## src/rtl/debug_pkg.sv

```systemverilog
// Shared definitions for the debug/trace slice: the run-control FSM state
// type and the default parameter values used by debug_trace_unit and
// trace_buffer.
package debug_pkg;

    // Run-control states. RUN executes freely, HALTED freezes the pipeline,
    // and STEP lets exactly one instruction issue before halting again.
    typedef enum logic [1:0] {
        RUN    = 2'd0,
        HALTED = 2'd1,
        STEP   = 2'd2
    } dbg_state_e;

    localparam int DEF_PC_W   = 32;
    localparam int DEF_DEPTH  = 16;
    localparam int DEF_NUM_BP = 2;

endpackage

```

## src/rtl/trace_buffer.sv

```systemverilog
// Circular PC trace buffer. It keeps the most recent DEPTH issued PCs and
// overwrites the oldest entry when a write arrives while full; the sticky
// overflow flag records that this happened. clear flushes everything.
//
// Read handshake: rd_en is a request that is honoured only when the buffer
// holds at least one entry; the popped value is presented on rd_data with
// rd_valid high for exactly one cycle on the following clock. A request on
// an empty buffer is silently dropped and produces no rd_valid.
//
// Optional macro DEBUG_TRACE_MONITOR_EN: when defined, every accepted write
// is logged to the simulator console (time and PC in binary). Port
// behaviour is identical with or without it.
module trace_buffer
    import debug_pkg::*;
#(
    parameter int PC_W  = DEF_PC_W,
    parameter int DEPTH = DEF_DEPTH
) (
    input  logic                     clk,
    input  logic                     rst_n,
    input  logic                     wr_en,
    input  logic [PC_W-1:0]          wr_data,
    input  logic                     rd_en,
    input  logic                     clear,
    output logic [PC_W-1:0]          rd_data,
    output logic                     rd_valid,
    output logic [$clog2(DEPTH):0]   count,
    output logic                     overflow
);

    localparam int AW = $clog2(DEPTH);
    localparam int CW = AW + 1;

    logic [PC_W-1:0] mem [DEPTH];
    logic [AW-1:0]   wr_ptr;
    logic [AW-1:0]   rd_ptr;
    logic            full;
    logic            empty;
    logic            do_rd;
    logic            do_wr;
    logic            overwrite;

    // Decode the operations that actually take effect this cycle; clear
    // suppresses both, and a read on empty is dropped.
    always_comb begin
        full      = (count == CW'(DEPTH));
        empty     = (count == '0);
        do_rd     = rd_en && !empty && !clear;
        do_wr     = wr_en && !clear;
        // A same-cycle pop frees a slot, so only a lone write overwrites.
        overwrite = do_wr && full && !do_rd;
    end

    // Pointers, occupancy, sticky overflow and the read-data register.
    always_ff @(posedge clk or negedge rst_n) begin
        if (!rst_n) begin
            wr_ptr   <= '0;
            rd_ptr   <= '0;
            count    <= '0;
            overflow <= 1'b0;
            rd_valid <= 1'b0;
            rd_data  <= '0;
        end else if (clear) begin
            wr_ptr   <= '0;
            rd_ptr   <= '0;
            count    <= '0;
            overflow <= 1'b0;
            rd_valid <= 1'b0;
        end else begin
            rd_valid <= do_rd;
            if (do_rd) begin
                rd_data <= mem[rd_ptr];
            end
            if (do_wr) begin
                wr_ptr <= wr_ptr + 1'b1;
            end
            // Overwrite discards the oldest entry by advancing the read side.
            if (do_rd || overwrite) begin
                rd_ptr <= rd_ptr + 1'b1;
            end
            if (overwrite) begin
                overflow <= 1'b1;
            end
            if (do_wr && !do_rd && !full) begin
                count <= count + 1'b1;
            end else if (do_rd && !do_wr) begin
                count <= count - 1'b1;
            end
        end
    end

    // Entry storage; contents are don't-care until written, so no reset.
    always_ff @(posedge clk) begin
        if (do_wr) begin
            mem[wr_ptr] <= wr_data;
        end
    end

`ifdef DEBUG_TRACE_MONITOR_EN
    // Simulation-only console log of each accepted write.
    always @(posedge clk) begin
        if (rst_n && do_wr) begin
            $display("[%0t] trace write pc=%b", $time, wr_data);
        end
    end
`endif

endmodule

```

## src/rtl/debug_trace_unit.sv

```systemverilog
// Debug run-control plus PC trace. Breakpoint comparators and a halt
// request stop the pipeline (stall), resume/step release it, and every
// instruction that issues while not stalled is recorded in trace_buffer.
// The internal signal `state` is the FSM observation point for checkers.
//
// Optional macro DEBUG_TRACE_MONITOR_EN (forwarded to trace_buffer):
// console logging of trace writes, no effect on ports.
module debug_trace_unit
    import debug_pkg::*;
#(
    parameter int PC_W   = DEF_PC_W,
    parameter int DEPTH  = DEF_DEPTH,
    parameter int NUM_BP = DEF_NUM_BP
) (
    input  logic                     clk,
    input  logic                     rst_n,
    input  logic [PC_W-1:0]          pc_in,
    input  logic                     pc_valid,
    input  logic [NUM_BP*PC_W-1:0]   bp_addr,
    input  logic [NUM_BP-1:0]        bp_en,
    input  logic                     halt_req,
    input  logic                     resume,
    input  logic                     step,
    output logic                     stall,
    output logic                     halted,
    output logic [NUM_BP-1:0]        bp_hit,
    input  logic                     rd_en,
    output logic [PC_W-1:0]          rd_data,
    output logic                     rd_valid,
    output logic [$clog2(DEPTH):0]   count,
    output logic                     overflow,
    input  logic                     clear
);

    dbg_state_e        state;
    dbg_state_e        state_next;
    logic [NUM_BP-1:0] match;
    logic              bp_any;
    logic              halted_q;
    logic              halted_next;
    logic [NUM_BP-1:0] bp_hit_next;
    logic              trace_wr;

    // Per-slot breakpoint comparators against the issuing PC.
    always_comb begin
        match = '0;
        for (int i = 0; i < NUM_BP; i++) begin
            match[i] = pc_valid && bp_en[i] && (pc_in == bp_addr[i*PC_W +: PC_W]);
        end
        bp_any = |match;
    end

    // State register; halted/stall and bp_hit are registered alongside it
    // from the next-state value so they change on the same edge as state.
    always_ff @(posedge clk or negedge rst_n) begin
        if (!rst_n) begin
            state    <= RUN;
            halted_q <= 1'b0;
            bp_hit   <= '0;
        end else begin
            state    <= state_next;
            halted_q <= halted_next;
            bp_hit   <= bp_hit_next;
        end
    end

    // Next-state logic; resume wins over step, STEP skips breakpoints.
    always_comb begin
        state_next = state;
        unique case (state)
            RUN: begin
                if (bp_any || halt_req) begin
                    state_next = HALTED;
                end
            end
            HALTED: begin
                if (resume) begin
                    state_next = RUN;
                end else if (step) begin
                    state_next = STEP;
                end
            end
            STEP: begin
                if (pc_valid) begin
                    state_next = HALTED;
                end
            end
            default: state_next = RUN;
        endcase
    end

    // Output logic: next values for the registered halted flag and bp_hit.
    always_comb begin
        halted_next = (state_next == HALTED);
        bp_hit_next = bp_hit;
        case (state)
            RUN: begin
                if (bp_any) begin
                    bp_hit_next = match;
                end
            end
            HALTED: begin
                if (resume) begin
                    bp_hit_next = '0;
                end
            end
            default: bp_hit_next = bp_hit;
        endcase
    end

    assign stall    = halted_q;
    assign halted   = halted_q;
    // Only instructions that actually issue (pipeline not frozen) are traced.
    assign trace_wr = pc_valid && !halted_q;

    trace_buffer #(
        .PC_W  (PC_W),
        .DEPTH (DEPTH)
    ) u_trace_buffer (
        .clk      (clk),
        .rst_n    (rst_n),
        .wr_en    (trace_wr),
        .wr_data  (pc_in),
        .rd_en    (rd_en),
        .clear    (clear),
        .rd_data  (rd_data),
        .rd_valid (rd_valid),
        .count    (count),
        .overflow (overflow)
    );

endmodule

```

## config.mk

```make
export PLATFORM = asap7
export DESIGN_NAME = debug_trace_unit
export DESIGN_NICKNAME = d
export VERILOG_FILES = /design/src/rtl/debug_pkg.sv /design/src/rtl/trace_buffer.sv /design/src/rtl/debug_trace_unit.sv
export SDC_FILE = /design/constraint.sdc
export NUM_CORES = 1
export LEC_CHECK = 0
export BUFFER_PORTS_ARGS = -buffer_cell BUFx2_ASAP7_75t_R
export CELL_PAD_IN_SITES_DETAIL_PLACEMENT = 0
export CELL_PAD_IN_SITES_GLOBAL_PLACEMENT = 1
export CORE_MARGIN = 0.5
export CORE_UTILIZATION = 40
export CORNER = BC
export CTS_BUF_LIST = BUFx4_ASAP7_75t_R BUFx8_ASAP7_75t_R
export CTS_CLUSTER_SIZE = 30
export DETAILED_ROUTE_END_ITERATION = 12
export GPL_TIMING_DRIVEN = 0
export PLACE_DENSITY_LB_ADDON = 0.1
export RECOVER_POWER = 25
export SLEW_MARGIN = 20
export SYNTH_ARGS = -nofsm -noshare
export SYNTH_HDL_FRONTEND = slang
export SYNTH_SLANG_ARGS = --single-unit
```

## constraint.sdc

```tcl
# times in ps, capacitances in fF
create_clock -name clk -period 368 [get_ports clk]
set_clock_uncertainty 15 [all_clocks]
set_input_delay 0 -clock clk [delete_from_list [all_inputs] [get_ports clk]]
set_output_delay 0 -clock clk [all_outputs]
set_load 5 [all_outputs]
```

==> results of run 1 <==
## per-stage QoR
stage	hold WS [ps]	cell area (µm²)	total power [mW]
after global routing	3.39	451	8.56
after global placement	2.95	413	6.21
after floorplan	-31.9	396	5.65
after CTS	0.261	452	8.35
after detailed placement	3.46	413	6.22
final	6.86	451	8.35
## sequential cells by signal, indices dropped and copies added (netlist names)
| name | flops |
|---|---|
| u_trace_buffer.wr_ptr | 4 |
| u_trace_buffer.count | 5 |
| bp_hit | 2 |
| u_trace_buffer.rd_valid | 1 |
| u_trace_buffer.mem | 512 |
| state | 2 |
| u_trace_buffer.overflow | 1 |
| u_trace_buffer.rd_ptr | 4 |
| u_trace_buffer.rd_data | 32 |
## synth_stat cells (all sizes together)
cell,count
AND5,5
OAI21,3
DFFHQN,512
NOR3,2
AND3,70
OA21,37
OR2,3
BUF,286
AO21,520
OR5,4
OAI22,10
DFFASRHQN,51
AOI21,2
OR3,177
OA211,258
NAND3,2
AO32,2
AO221,5
NAND2,268
XNOR2,8
AOI211,1
OR4,18
AND4,2
AO22,13
AND2,10
NOR2,526
FA,1
XOR2,35
TIEHI,1
INV,349
## critical path, delay by kind of cell, from the launching register on
kind	cells	cell delay (ps)
AO/OA/AOI/OAI	3	60
XOR/XNOR	1	27
adder cells (fa/ha/maj)	1	18
buffers and inverters	2	39
flip-flops	1	62
AND/OR/NAND/NOR	3	72
## report_power, final
group	internal, mW	switching (mW)
clock network	1.24	0.868
logic	1.56	1.53
registers	2.90	0.253
total	5.70	2.65
## worst min path at each step
stage / to / cells after the start
4_1_cts: u_trace_buffer.mem[13][29]$_DFFE_PP_ / 7
3_3_place_gp: u_trace_buffer.rd_ptr[2]$_DFFE_PN0P_ / 2
2_1_floorplan: bp_hit[0]$_DFFE_PN0P_ / 0
5_1_grt: u_trace_buffer.mem[14][29]$_DFFE_PP_ / 7
3_5_place_dp: u_trace_buffer.rd_ptr[2]$_DFFE_PN0P_ / 2
6_report: u_trace_buffer.mem[13][5]$_DFFE_PP_ / 7
## layer usage
metal  vias to the layer above  wire length (µm)  global-route usage, %
M3                        2066              5920                   28.3
M7                           -                 0                      0
M4                         202              1240                   3.51
M6                           0                 4                      0
M5                           6               243                   2.32
M2                       17100              4900                   33.7
M1                       11400                 -                      -
## timing repair
item | 4_1_cts | 5_1_grt
hold buffers | 279 | 0
hold endpoints to repair | 585 | 0
setup endpoints to repair | 0 | 0
## cells by family (layout without fill, tap and decap cells)
family | after synthesis | in the layout | synth area share [%]
AND/OR/NAND/NOR | 1087 | 1087 | 24.5
AO/OA/AOI/OAI | 851 | 851 | 21.4
buffers and inverters | 635 | 1149 | 9.51
flip-flops | 563 | 563 | 42.8
XOR/XNOR | 43 | 43 | 1.75
adder cells (fa/ha/maj) | 1 | 1 | 0.0518
other | 1 | 51 | 0.0111
## layout make-up
cell class	instances	share of cell area (%)
Multi-Input combinational cell	1982	41.5
Sequential cell	563	37.4
Timing Repair Buffer	395	6.39
Buffer	286	4.82
Clock buffer	112	3.97
Inverter	349	3.39
Tap cell	291	1.88
Tie cell	51	0.495
Clock inverter	7	0.0970
## placed cells by master, fill, tap and decap left out, types with 3 or more instances in the layout
master | netlist | final
AO21x1 | 519 | 519
OAI22x1 | 10 | 10
OR2x2 | 3 | 3
OA211x2 | 258 | 258
INVx1 | 348 | 348
AO22x1 | 13 | 13
NOR2x1 | 514 | 526
AND2x2 | 10 | 10
INVx2 | 1 | 6
BUFx2 | 215 | 634
OR3x1 | 177 | 177
BUFx3 | 64 | 42
BUFx4f | 3 | 3
DFFHQNx1 | 512 | 512
OAI21x1 | 3 | 3
OR4x1 | 18 | 18
DFFASRHQNx1 | 51 | 51
XOR2x2 | 34 | 34
NAND2x1 | 268 | 268
AND5x1 | 5 | 5
OA21x2 | 37 | 37
XNOR2x2 | 8 | 8
BUFx4 | 0 | 23
AND3x1 | 70 | 70
AO221x1 | 5 | 5
OR5x1 | 4 | 4
BUFx8 | 0 | 89
TIEHIx1 | 1 | 51
==> reports/qor.txt, run 1 <==
count of pins on the block boundary -> 149
end of the critical path -> u_trace_buffer.count[3]$_DFFE_PN0P_
Tightest Hold Check Type -> input port to flop
Antenna Nets Post-Route -> 0
mean area per synthesized cell -> 0.124 µm²
post-route clock period utilization -> 83.9%
cell types with the largest area share after synthesis -> DFFHQNx1 38%, AO21x1 12%, NOR2x1 11%
post-detail-place hpwl -> 8.89 mm
Fin Setup TNS -> 0 ps
layout-stage area growth over the synthesis result -> 14.4%
clock buffer count from CTS -> 69
global-route wire length before repair -> 17.3 mm
pin count of the biggest net entering global routing -> 52
clock sink total -> 563
reported leakage power -> 293 nW
die area -> 0.00105 mm²
post-route setup slack -> 59.1 ps
placeable core region -> 981 µm²
standard cell with the maximum stage delay on the critical path -> DFFASRHQNx1
Place WS -> 74.3 ps
Overall Global Routing Usage -> 13.9%
clock transition at the register clock pins on the worst setup and hold paths after CTS -> 12 ps
number of buffers between clock root and the deepest sink -> 3
PostCTS Resize Cnt -> 0
root buffer cell -> BUFx8
CP Cell Sequence -> AND5x1, OR3x1, BUFx2, AO21x1, AO32x1, BUFx6f, FAx1, XNOR2x2, AND3x1, OA21x2
endpoint arrival time on the critical path -> 350 ps
Yosys reg bits -> 563
worst reg-to-reg path cell count -> 10
Non-Filler Instances -> 4036
worst-case vdd ir drop -> 4.82 mV
vias in the first global route -> 27000
fin crit period -> 309 ps
maximum net fanout on the critical path -> 8
average wire per standard cell -> 3.05 µm
port buffer count -> 116
diode count -> 0
area taken by flip-flops and latches -> 169 µm²
remaining design rule violation count -> 0
reg-to-reg setup timing slack -> 59 ps
biggest area consumer among synthesized cells -> DFFHQNx1
total via count after detailed routing -> 30800
total power density per cell area -> 18500 mW/mm²
sequential share of the synthesized area -> 42.8%
Worst EP required -> 409 ps
global placer's final weighted congestion -> 0.609
crit path from -> u_trace_buffer.count[2]$_DFFE_PN0P_
dpl cells -> 3638
start point of the worst hold path -> pc_in[5]
upper clock frequency limit -> 3240 MHz
Hold Violations, Final -> 0
outcome -> finished, final reports clean
count of routing violations after the opening detailed-route iteration -> 771
transition time at the pin with the least slew margin -> 242 ps
number of detailed-routing iterations run before antenna repair -> 7
number of setup violations in the final report -> 0
maximum single-stage delay on the critical path -> 62 ps
area used by multi-input combinational logic -> 187 µm²
kind of critical path -> flop to flop
global-route congestion overflow total -> 0
portion of synthesized cell area occupied by the leading cell type -> 37.9%
startpoint of the lowest-slack register-to-register path -> u_trace_buffer.count[2]$_DFFE_PN0P_
clock tree from TritonCTS -> built
number of warnings printed during yosys synthesis -> 1
final cell utilization of the core -> 46.0%
setup repair after global routing missed its margin -> false
routed via count divided by cell count -> 7.64
count of filler cells inserted in the layout -> 5144
endpoint of the most critical register-to-register path -> u_trace_buffer.count[3]$_DFFE_PN0P_
maximum level of the CTS H-tree -> 3
initial standard-cell utilization of the core -> 40.2%
fraction of final layout cells with drive strength greater than 1 -> 30.8%
CP startpoint kind -> flop
Pins Over Slew Limit -> 0
clock latency reported for the late side of the worst-skew pair -> 70 ps
synthesized instance count -> 3181
number of distinct library cells after synthesis -> 38
Placement Rows -> 116
post-synthesis cell area -> 394 µm²
category of the worst setup path capture point -> flop
die outline width -> 32.4 µm
DIE HEIGHT -> 32.4 µm
Slew HR -> 24.4%
final wirelength -> 12.3 mm
NumNets Final -> 3804
number of post-CTS setup repair buffers -> 0
number of violations of the max-capacitance limit -> 0
Power figures use the tool's default switching activity.
==> inputs of run 2 (changes only) <==
--- a/config.mk
+++ b/config.mk
@@ -5,6 +5,7 @@
 export SDC_FILE = /design/constraint.sdc
 export NUM_CORES = 1
 export LEC_CHECK = 0
+export ABC_AREA = 1
 export BUFFER_PORTS_ARGS = -buffer_cell BUFx2_ASAP7_75t_R
 export CELL_PAD_IN_SITES_DETAIL_PLACEMENT = 0
 export CELL_PAD_IN_SITES_GLOBAL_PLACEMENT = 1
==> constraint.sdc (replaced) <==
# times in ps, capacitances in fF
create_clock -name clk -period 305 [get_ports clk]
set_clock_uncertainty 15 [all_clocks]
set_input_delay 0 -clock clk [delete_from_list [all_inputs] [get_ports clk]]
set_output_delay 0 -clock clk [all_outputs]
set_load 5 [all_outputs]
==> run 2 against run 1 <==
- non-clock buffer count down 41
- fmax up 1.7%
- via count up 3.6%
- routed wire length up 20%
- final cell count down 4.7%
- die area down 1.4%
- sequential share of layout area up 0.34 points
- hold slack worse by 0.96 ps
- sequential power up 14%
- critical path type unchanged
==> reports/qor.txt, run 2 <==
number of detailed-routing iterations run before antenna repair -> 4 (-3)
placeable core region -> 966 µm² (-1.5%)
global placer's final weighted congestion -> 0.609 (about the same)
clock transition at the register clock pins on the worst setup and hold paths after CTS -> 12 ps (about the same)
number of buffers between clock root and the deepest sink -> 3 (unchanged)
category of the worst setup path capture point -> flop
Gate power share -> 37.7% (+0.7 points)
final wirelength -> 14.7 mm (+20%)
initial standard-cell utilization of the core -> 40.2% (+0.057 points)
post-route total power -> 9.88 mW (+18%)
setup repair after global routing missed its margin -> false
reported leakage power -> 292 nW (-0.32%)
Placement Rows -> 115 (-0.86%)
Top reg by flops -> u_trace_buffer.mem
number of setup violations in the final report -> 0 (unchanged)
synthesized instance count -> 2980 (-6.3%)
clock tree from TritonCTS -> built
clock sink total -> 563 (unchanged)
layout-stage area growth over the synthesis result -> 15.0%
endpoint arrival time on the critical path -> 354 ps (+5 ps)
commonest non-fill, non-tap cells in the layout -> 602 x BUFx2, 512 x DFFHQNx1, 481 x OA21x2
remaining design rule violation count -> 0 (unchanged)
worst-case vdd ir drop -> 6.02 mV (+25%)
CP startpoint kind -> flop
diode count -> 0 (unchanged)
NumNets Final -> 3617 (-4.9%)
count of pins on the block boundary -> 149 (unchanged)
outcome -> finished, final reports clean
cell with the most instances after synthesis -> DFFHQNx1
worst reg-to-reg path cell count -> 7 (-3)
Non-Filler Instances -> 3848 (-4.7%)
global-route wire length before repair -> 19.6 mm (+14%)
DIE HEIGHT -> 32.2 µm (-0.69%)
clock latency reported for the late side of the worst-skew pair -> 72 ps (+3 ps)
number of distinct library cells after synthesis -> 46 (+21%)
Worst EP required -> 355 ps (-53 ps)
die outline width -> 32.2 µm (-0.69%)
mean area per synthesized cell -> 0.130 µm² (+5.2%)
die area -> 0.00103 mm² (-1.4%)
count of routing violations after the opening detailed-route iteration -> 695 (-9.9%)
crit path from -> state[0]$_DFF_PN0_
clock buffer count from CTS -> 69 (unchanged)
fraction of final layout cells with drive strength greater than 1 -> 37.7% (+7.0 points)
total net switching power -> 3.40 mW (+28%)
average wire per standard cell -> 3.83 µm (+26%)
sequential share of the synthesized area -> 43.4% (+0.61 points)
flip-flop count of the largest register after layout -> 512 (unchanged)
Synth Flop Type -> DFFHQNx1
Yosys reg bits -> 563 (unchanged)
Synth top cells by count -> 512 x DFFHQNx1, 481 x OA21x2, 446 x NAND2x1, 395 x AO21x1, 295 x INVx1
routed via count divided by cell count -> 8.30 (+8.7%)
transition time at the pin with the least slew margin -> 245 ps (+3.55 ps)
Hold Violations, Final -> 0 (unchanged)
Pins Over Slew Limit -> 0 (unchanged)
Antenna Nets Post-Route -> 0 (unchanged)
pin count of the biggest net entering global routing -> 45 (-13%)
total power density per cell area -> 22100 mW/mm² (+19%)
number of warnings printed during yosys synthesis -> 1 (unchanged)
dpl cells -> 3462 (-4.8%)
maximum net fanout on the critical path -> 10 (+2)
post-route clock period utilization -> 99.6% (+16 points)
startpoint of the lowest-slack register-to-register path -> state[0]$_DFF_PN0_
count of filler cells inserted in the layout -> 5082 (-1.2%)
final cell utilization of the core -> 46.3% (+0.30 points)
endpoint of the most critical register-to-register path -> u_trace_buffer.mem[3][24]$_DFFE_PP_
upper clock frequency limit -> 3290 MHz (+1.7%)
maximum level of the CTS H-tree -> 3 (unchanged)
Seq pwr share -> 36.5% (-1.3 points)
post-synthesis cell area -> 389 µm² (-1.4%)
fin crit period -> 304 ps (-5.04 ps)
Sw Ratio -> 34.4% (+2.7 points)
number of violations of the max-capacitance limit -> 0 (unchanged)
kind of critical path -> flop to flop
total via count after detailed routing -> 31900 (+3.6%)
Fin Setup TNS -> 0 ps (unchanged)
end of the critical path -> u_trace_buffer.mem[3][24]$_DFFE_PP_
cell types with the largest area share after synthesis -> DFFHQNx1 38%, OA21x2 13%, NAND2x1 10%
reg-to-reg setup timing slack -> 1 ps (-58 ps)
clock share of power -> 25.9% (+0.7 points)
root buffer cell -> BUFx8
portion of synthesized cell area occupied by the leading cell type -> 38.4% (+0.54 points)
Overall Global Routing Usage -> 16.7% (+2.8 points)
proportion of register bits with asynchronous set or reset after synthesis -> 9.06% (unchanged)
registers with the most flip-flops -> u_trace_buffer.mem (512), u_trace_buffer.rd_data (32), u_trace_buffer.count (5)
Slew HR -> 23.3% (-1.1 points)
global-route congestion overflow total -> 0 (unchanged)
biggest area consumer among synthesized cells -> DFFHQNx1
port buffer count -> 144 (+24%)
leading cell type in the layout, fill and taps excluded -> BUFx2
Tightest Hold Check Type -> input port to flop
post-detail-place hpwl -> 10.6 mm (+19%)
vias in the first global route -> 27100 (+0.53%)
total internal power -> 6.48 mW (+14%)
run 2: cell types whose count changed after synthesis, moves of 58 or more:
cell	previous run	this run
NOR2x1	514	199
OA21x2	37	481
NAND2x1	268	446
OA211x2	258	26
OR3x1	177	1
AOI21x1	2	81
AND3x1	70	12
AO221x1	5	78
AO21x1	519	395
run 2: layer usage:
| layer | track usage (%) | vias to the layer above | wire, µm |
|---|---|---|---|
| M5 | 3.73 | 4 | 523 |
| M4 | 5.02 | 368 | 1570 |
| M7 | 0 | - | 0 |
| M1 | - | 10900 | - |
| M3 | 34.9 | 2314 | 7220 |
| M6 | 0.109 | 0 | 11 |
| M2 | 37.5 | 18300 | 5410 |
run 2: worst min-delay path by stage:
stage	cells after the start	startpoint	to
2_1_floorplan	0	rst_n	bp_hit[0]$_DFFE_PN0P_
3_3_place_gp	2	step	state[1]$_DFF_PN0_
3_5_place_dp	2	step	state[1]$_DFF_PN0_
4_1_cts	7	pc_in[27]	u_trace_buffer.mem[1][27]$_DFFE_PP_
5_1_grt	6	pc_in[1]	u_trace_buffer.mem[1][1]$_DFFE_PP_
6_report	6	pc_in[4]	u_trace_buffer.mem[0][4]$_DFFE_PP_
run 2: power groups by stage:
stage | combinational (mW) | clock (mW) | sequential (mW)
2_1_floorplan | 2.71 | 0 | 3.65
3_3_place_gp | 3.55 | 0 | 3.69
3_5_place_dp | 3.56 | 0 | 3.69
4_1_cts | 3.67 | 2.55 | 3.61
5_1_grt | 3.80 | 2.64 | 3.62
6_report | 3.72 | 2.56 | 3.60
run 2: cells by family after synthesis:
logic type               Yosys count  synth area share (%)
AO/OA/AOI/OAI                   1138                  30.5
AND/OR/NAND/NOR                  719                  16.8
flip-flops                       563                  43.4
buffers and inverters            530                  8.05
XOR/XNOR                          27                  1.12
adder cells (fa/ha/maj)            2                0.0863
other                              1                0.0113
run 2: layout make-up:
class / count / area [µm²] / area share, %
Inverter: 299 / 13.2 / 2.95
Clock inverter: 10 / 0.671 / 0.150
Sequential cell: 563 / 169 / 37.7
Tap cell: 288 / 8.40 / 1.88
Clock buffer: 111 / 17.7 / 3.96
Tie cell: 51 / 2.23 / 0.499
Buffer: 231 / 18.0 / 4.02
Timing Repair Buffer: 409 / 29.8 / 6.68
Multi-Input combinational cell: 1886 / 188 / 42.1
run 2: worst max-delay path: stages, from the launching register on:
cell,delay [ps]
DFFASRHQNx1,49
AND2x2,30
NAND2x2,30
NOR2x1,42
NAND2x1,51
BUFx2,40
NAND2x1,10
OA21x2,15
run 2: timing repair:
item	CTS	global route
setup buffers	0	3
gates resized for setup	0	4
hold endpoints to repair	596	0
hold buffers	262	0
setup endpoints to repair	0	15
run 2: metrics by stage:
stage          cell area (µm²)  worst slack, ps  hold WS, ps
5_1_grt                    447            0.984         3.79
3_5_place_dp               410             5.89         3.16
3_3_place_gp               410             4.95         3.07
4_1_cts                    447             4.31        0.918
6_report                   447             1.12         5.89
2_1_floorplan              391             40.3        -31.9
==> inputs of run 3 (changes only) <==
--- a/config.mk
+++ b/config.mk
@@ -5,7 +5,7 @@
 export SDC_FILE = /design/constraint.sdc
 export NUM_CORES = 1
 export LEC_CHECK = 0
-export ABC_AREA = 1
+export ABC_AREA = 0
 export BUFFER_PORTS_ARGS = -buffer_cell BUFx2_ASAP7_75t_R
 export CELL_PAD_IN_SITES_DETAIL_PLACEMENT = 0
 export CELL_PAD_IN_SITES_GLOBAL_PLACEMENT = 1
==> constraint.sdc (replaced) <==
# times in ps, capacitances in fF
create_clock -name clk -period 280 [get_ports clk]
set_clock_uncertainty 15 [all_clocks]
set_input_delay 0 -clock clk [delete_from_list [all_inputs] [get_ports clk]]
set_output_delay 0 -clock clk [all_outputs]
set_load 5 [all_outputs]
==> run 3 against run 2 <==
- via count fell by 3.4%
- fmax increased by 8.7%
- sequential cell count unchanged
- final area up 1.6%
- setup slack worse by 0.70 ps
- sequential power up 15%
- global-route usage fell by 2.7 points
- hold slack better by 0.69 ps
- critical path type unchanged
- largest power group is now registers
==> reports/qor.txt, run 3 (synthesis gave the netlist of run 1 again) <==
diode count -> 0 (unchanged)
DIE HEIGHT -> 32.4 µm (+0.69%)
M4 layer wire length in the routed design -> 1.22 mm (-23%)
area taken by flip-flops and latches -> 169 µm² (unchanged)
commonest non-fill, non-tap cells in the layout -> 610 x BUFx2, 519 x AO21x1, 514 x NOR2x1
placeable core region -> 981 µm² (+1.6%)
post-route clock period utilization -> 99.9% (+0.22 points)
count of pins on the block boundary -> 149 (unchanged)
maximum net fanout on the critical path -> 10 (unchanged)
maximum single-stage delay on the critical path -> 40 ps (-11 ps)
Routed M2 length -> 4.97 mm (-8.0%)
Top reg by flops -> u_trace_buffer.mem
transition time at the pin with the least slew margin -> 129 ps (-117 ps)
buffers plus inverters on the worst setup path -> 4 (+3)
Hold Violations, Final -> 0 (unchanged)
upper clock frequency limit -> 3580 MHz (+8.7%)
number of setup violations in the final report -> 0 (unchanged)
reported leakage power -> 295 nW (+1.1%)
final design area excluding fillers -> 454 µm² (+1.6%)
Worst EP required -> 328 ps (-27 ps)
reg-to-reg setup timing slack -> 0.4 ps (about the same)
Gate power share -> 37.1% (-0.6 points)
routed via count divided by cell count -> 7.60 (-8.3%)
endpoint arrival time on the critical path -> 328 ps (-26 ps)
flip-flop count of the largest register after layout -> 512 (unchanged)
startpoint of the lowest-slack register-to-register path -> u_trace_buffer.rd_ptr[0]$_DFFE_PN0P_
die area -> 0.00105 mm² (+1.4%)
Place WS -> -14.3 ps (-20.2 ps)
category of the worst setup path capture point -> flop
initial standard-cell utilization of the core -> 40.2% (-0.057 points)
clock transition at the register clock pins on the worst setup and hold paths after CTS -> 12 ps (about the same)
maximum level of the CTS H-tree -> 3 (unchanged)
pin count of the biggest net entering global routing -> 52 (+16%)
clock buffer count from CTS -> 70 (+1.4%)
global-route congestion overflow total -> 0 (unchanged)
clock latency reported for the late side of the worst-skew pair -> 71 ps (-2 ps)
worst hold path depth -> 7 (+1)
Fin Setup TNS -> 0 ps (unchanged)
total power density per cell area -> 24500 mW/mm² (+11%)
worst-case vdd ir drop -> 5.99 mV (-0.55%)
crit path from -> u_trace_buffer.rd_ptr[0]$_DFFE_PN0P_
dpl cell area -> 413 µm² (+0.88%)
worst hold margin -> 6.59 ps (+0.695 ps)
NumNets Final -> 3815 (+5.5%)
cell type group with the largest total delay on the critical path -> buffers and inverters
count of filler cells inserted in the layout -> 5111 (+0.57%)
Seq pwr share -> 37.1% (+0.6 points)
global-route wire length before repair -> 17.4 mm (-12%)
fin crit period -> 280 ps (-24.3 ps)
fraction of final layout cells with drive strength greater than 1 -> 31.5% (-6.3 points)
Sw Ratio -> 31.5% (-2.9 points)
endpoint of the most critical register-to-register path -> u_trace_buffer.rd_data[11]$_DFFE_PN0P_
leading cell type in the layout, fill and taps excluded -> BUFx2
total via count after detailed routing -> 30800 (-3.4%)
layout-stage area growth over the synthesis result -> 15.2%
total net switching power -> 3.50 mW (+3.0%)
Pins Over Slew Limit -> 0 (unchanged)
root buffer cell -> BUFx8
endpoint with the worst hold slack -> u_trace_buffer.mem[13][9]$_DFFE_PP_
clock tree from TritonCTS -> built
post-route setup slack -> 0.417 ps (-0.700 ps)
post-detail-place hpwl -> 8.90 mm (-16%)
Overall Global Routing Usage -> 14.0% (-2.7 points)
start point of the worst hold path -> pc_in[9]
kind of critical path -> flop to flop
remaining design rule violation count -> 0 (unchanged)
wire length on M3 -> 5.96 mm (-17%)
die outline width -> 32.4 µm (+0.69%)
clock share of power -> 25.7% (-0.2 points)
Placement Rows -> 116 (+0.87%)
Worst path depth -> 9 (+2)
global placer's final weighted congestion -> 0.598 (-1.7%)
worst reg-to-reg path cell count -> 9 (+2)
area used by multi-input combinational logic -> 188 µm² (about the same)
number of violations of the max-capacitance limit -> 0 (unchanged)
Slew HR -> 59.8% (+37 points)
registers with the most flip-flops -> u_trace_buffer.mem (512), u_trace_buffer.rd_data (32), u_trace_buffer.count (5)
setup repair after global routing missed its margin -> true
count of routing violations after the opening detailed-route iteration -> 682 (-1.9%)
standard cell with the maximum stage delay on the critical path -> DFFASRHQNx1
vias in the first global route -> 27200 (+0.081%)
CP startpoint kind -> flop
port buffer count -> 116 (-19%)
CP Cell Sequence -> BUFx2, BUFx3, BUFx6f, BUFx2, OA211x2, OR3x1, AND3x1, OR3x1, OA21x2
final wirelength -> 12.4 mm (-16%)
number of detailed-routing iterations run before antenna repair -> 6 (+2)
Tightest Hold Check Type -> input port to flop
clock sink total -> 563 (unchanged)
Antenna Nets Post-Route -> 0 (unchanged)
outcome -> finished, final reports clean
total internal power -> 7.62 mW (+18%)
number of buffers between clock root and the deepest sink -> 3 (unchanged)
average wire per standard cell -> 3.06 µm (-20%)
run 3: changes by cell type in the layout (fill, tap and decap cells not counted), moves of 30 or more:
cell / previous run / this run
AND3x1: 12 / 70
AO21x1: 395 / 519
AO221x1: 78 / 5
AOI21x1: 81 / 2
AOI22x1: 30 / 0
BUFx3: 18 / 72
INVx1: 295 / 348
NAND2x1: 453 / 267
NOR2x1: 199 / 514
OA211x2: 26 / 258
OA21x2: 481 / 37
OR3x1: 1 / 177
run 3: stage by stage:
step	instances	total power, mW	utilization (%)
6_report	4054	11.1	46.3
5_1_grt	4054	11.4	46.3
4_1_cts	4047	11.1	46.2
3_5_place_dp	3638	8.17	42.1
3_3_place_gp	3638	8.16	42.1
2_1_floorplan	3231	7.43	-
run 3: worst max-delay path by stage:
stage / endpoint / slack [ps]
final: u_trace_buffer.rd_data[11]$_DFFE_PN0P_ / 0.4
after global routing: u_trace_buffer.count[3]$_DFFE_PN0P_ / -1
after CTS: u_trace_buffer.count[3]$_DFFE_PN0P_ / 1
after detailed placement: u_trace_buffer.count[3]$_DFFE_PN0P_ / -14
after global placement: u_trace_buffer.count[3]$_DFFE_PN0P_ / -14
after floorplan: u_trace_buffer.count[3]$_DFFE_PN0P_ / -2
run 3: repair_timing:
item,CTS,global route
setup buffers,7,2
gates cloned,0,0
pin swaps,2,3
setup endpoints to repair,4,16
hold buffers,275,3
resized for setup,1,9
hold endpoints to repair,585,14
run 3: power groups by stage:
stage / combinational, mW / clock [mW] / sequential [mW]
floorplan: 3.22 / 0 / 4.21
finish: 4.13 / 2.86 / 4.13
global route: 4.27 / 2.97 / 4.15
global placement: 3.91 / 0 / 4.24
detailed placement: 3.92 / 0 / 4.25
CTS: 4.10 / 2.88 / 4.13
run 3: final cells by class:
class,instances,share of cell area (%)
Inverter,349,3.37
Clock buffer,120,4.16
Buffer,286,4.92
Tap cell,291,1.87
Timing Repair Buffer,405,6.52
Clock inverter,7,0.103
Multi-Input combinational cell,1982,41.4
Tie cell,51,0.491
Sequential cell,563,37.1
run 3: layer usage:
| metal | GRT usage, % | vias to the layer above | part of all wire (%) |
|---|---|---|---|
| M1 | - | 11400 | - |
| M2 | 33.9 | 17200 | 40 |
| M3 | 28.7 | 1966 | 48 |
| M4 | 3.15 | 216 | 9.8 |
| M5 | 2.31 | 8 | 2.0 |
| M6 | 0 | 0 | 0.056 |
| M7 | 0 | - | 0 |
run 3: worst register-to-register path: stages, from the launching register on:
cell and delay [ps]:
DFFASRHQNx1 40, BUFx2 18, BUFx3 19, BUFx6f 28
BUFx2 40, OA211x2 29, OR3x1 22, AND3x1 19
OR3x1 28, OA21x2 15
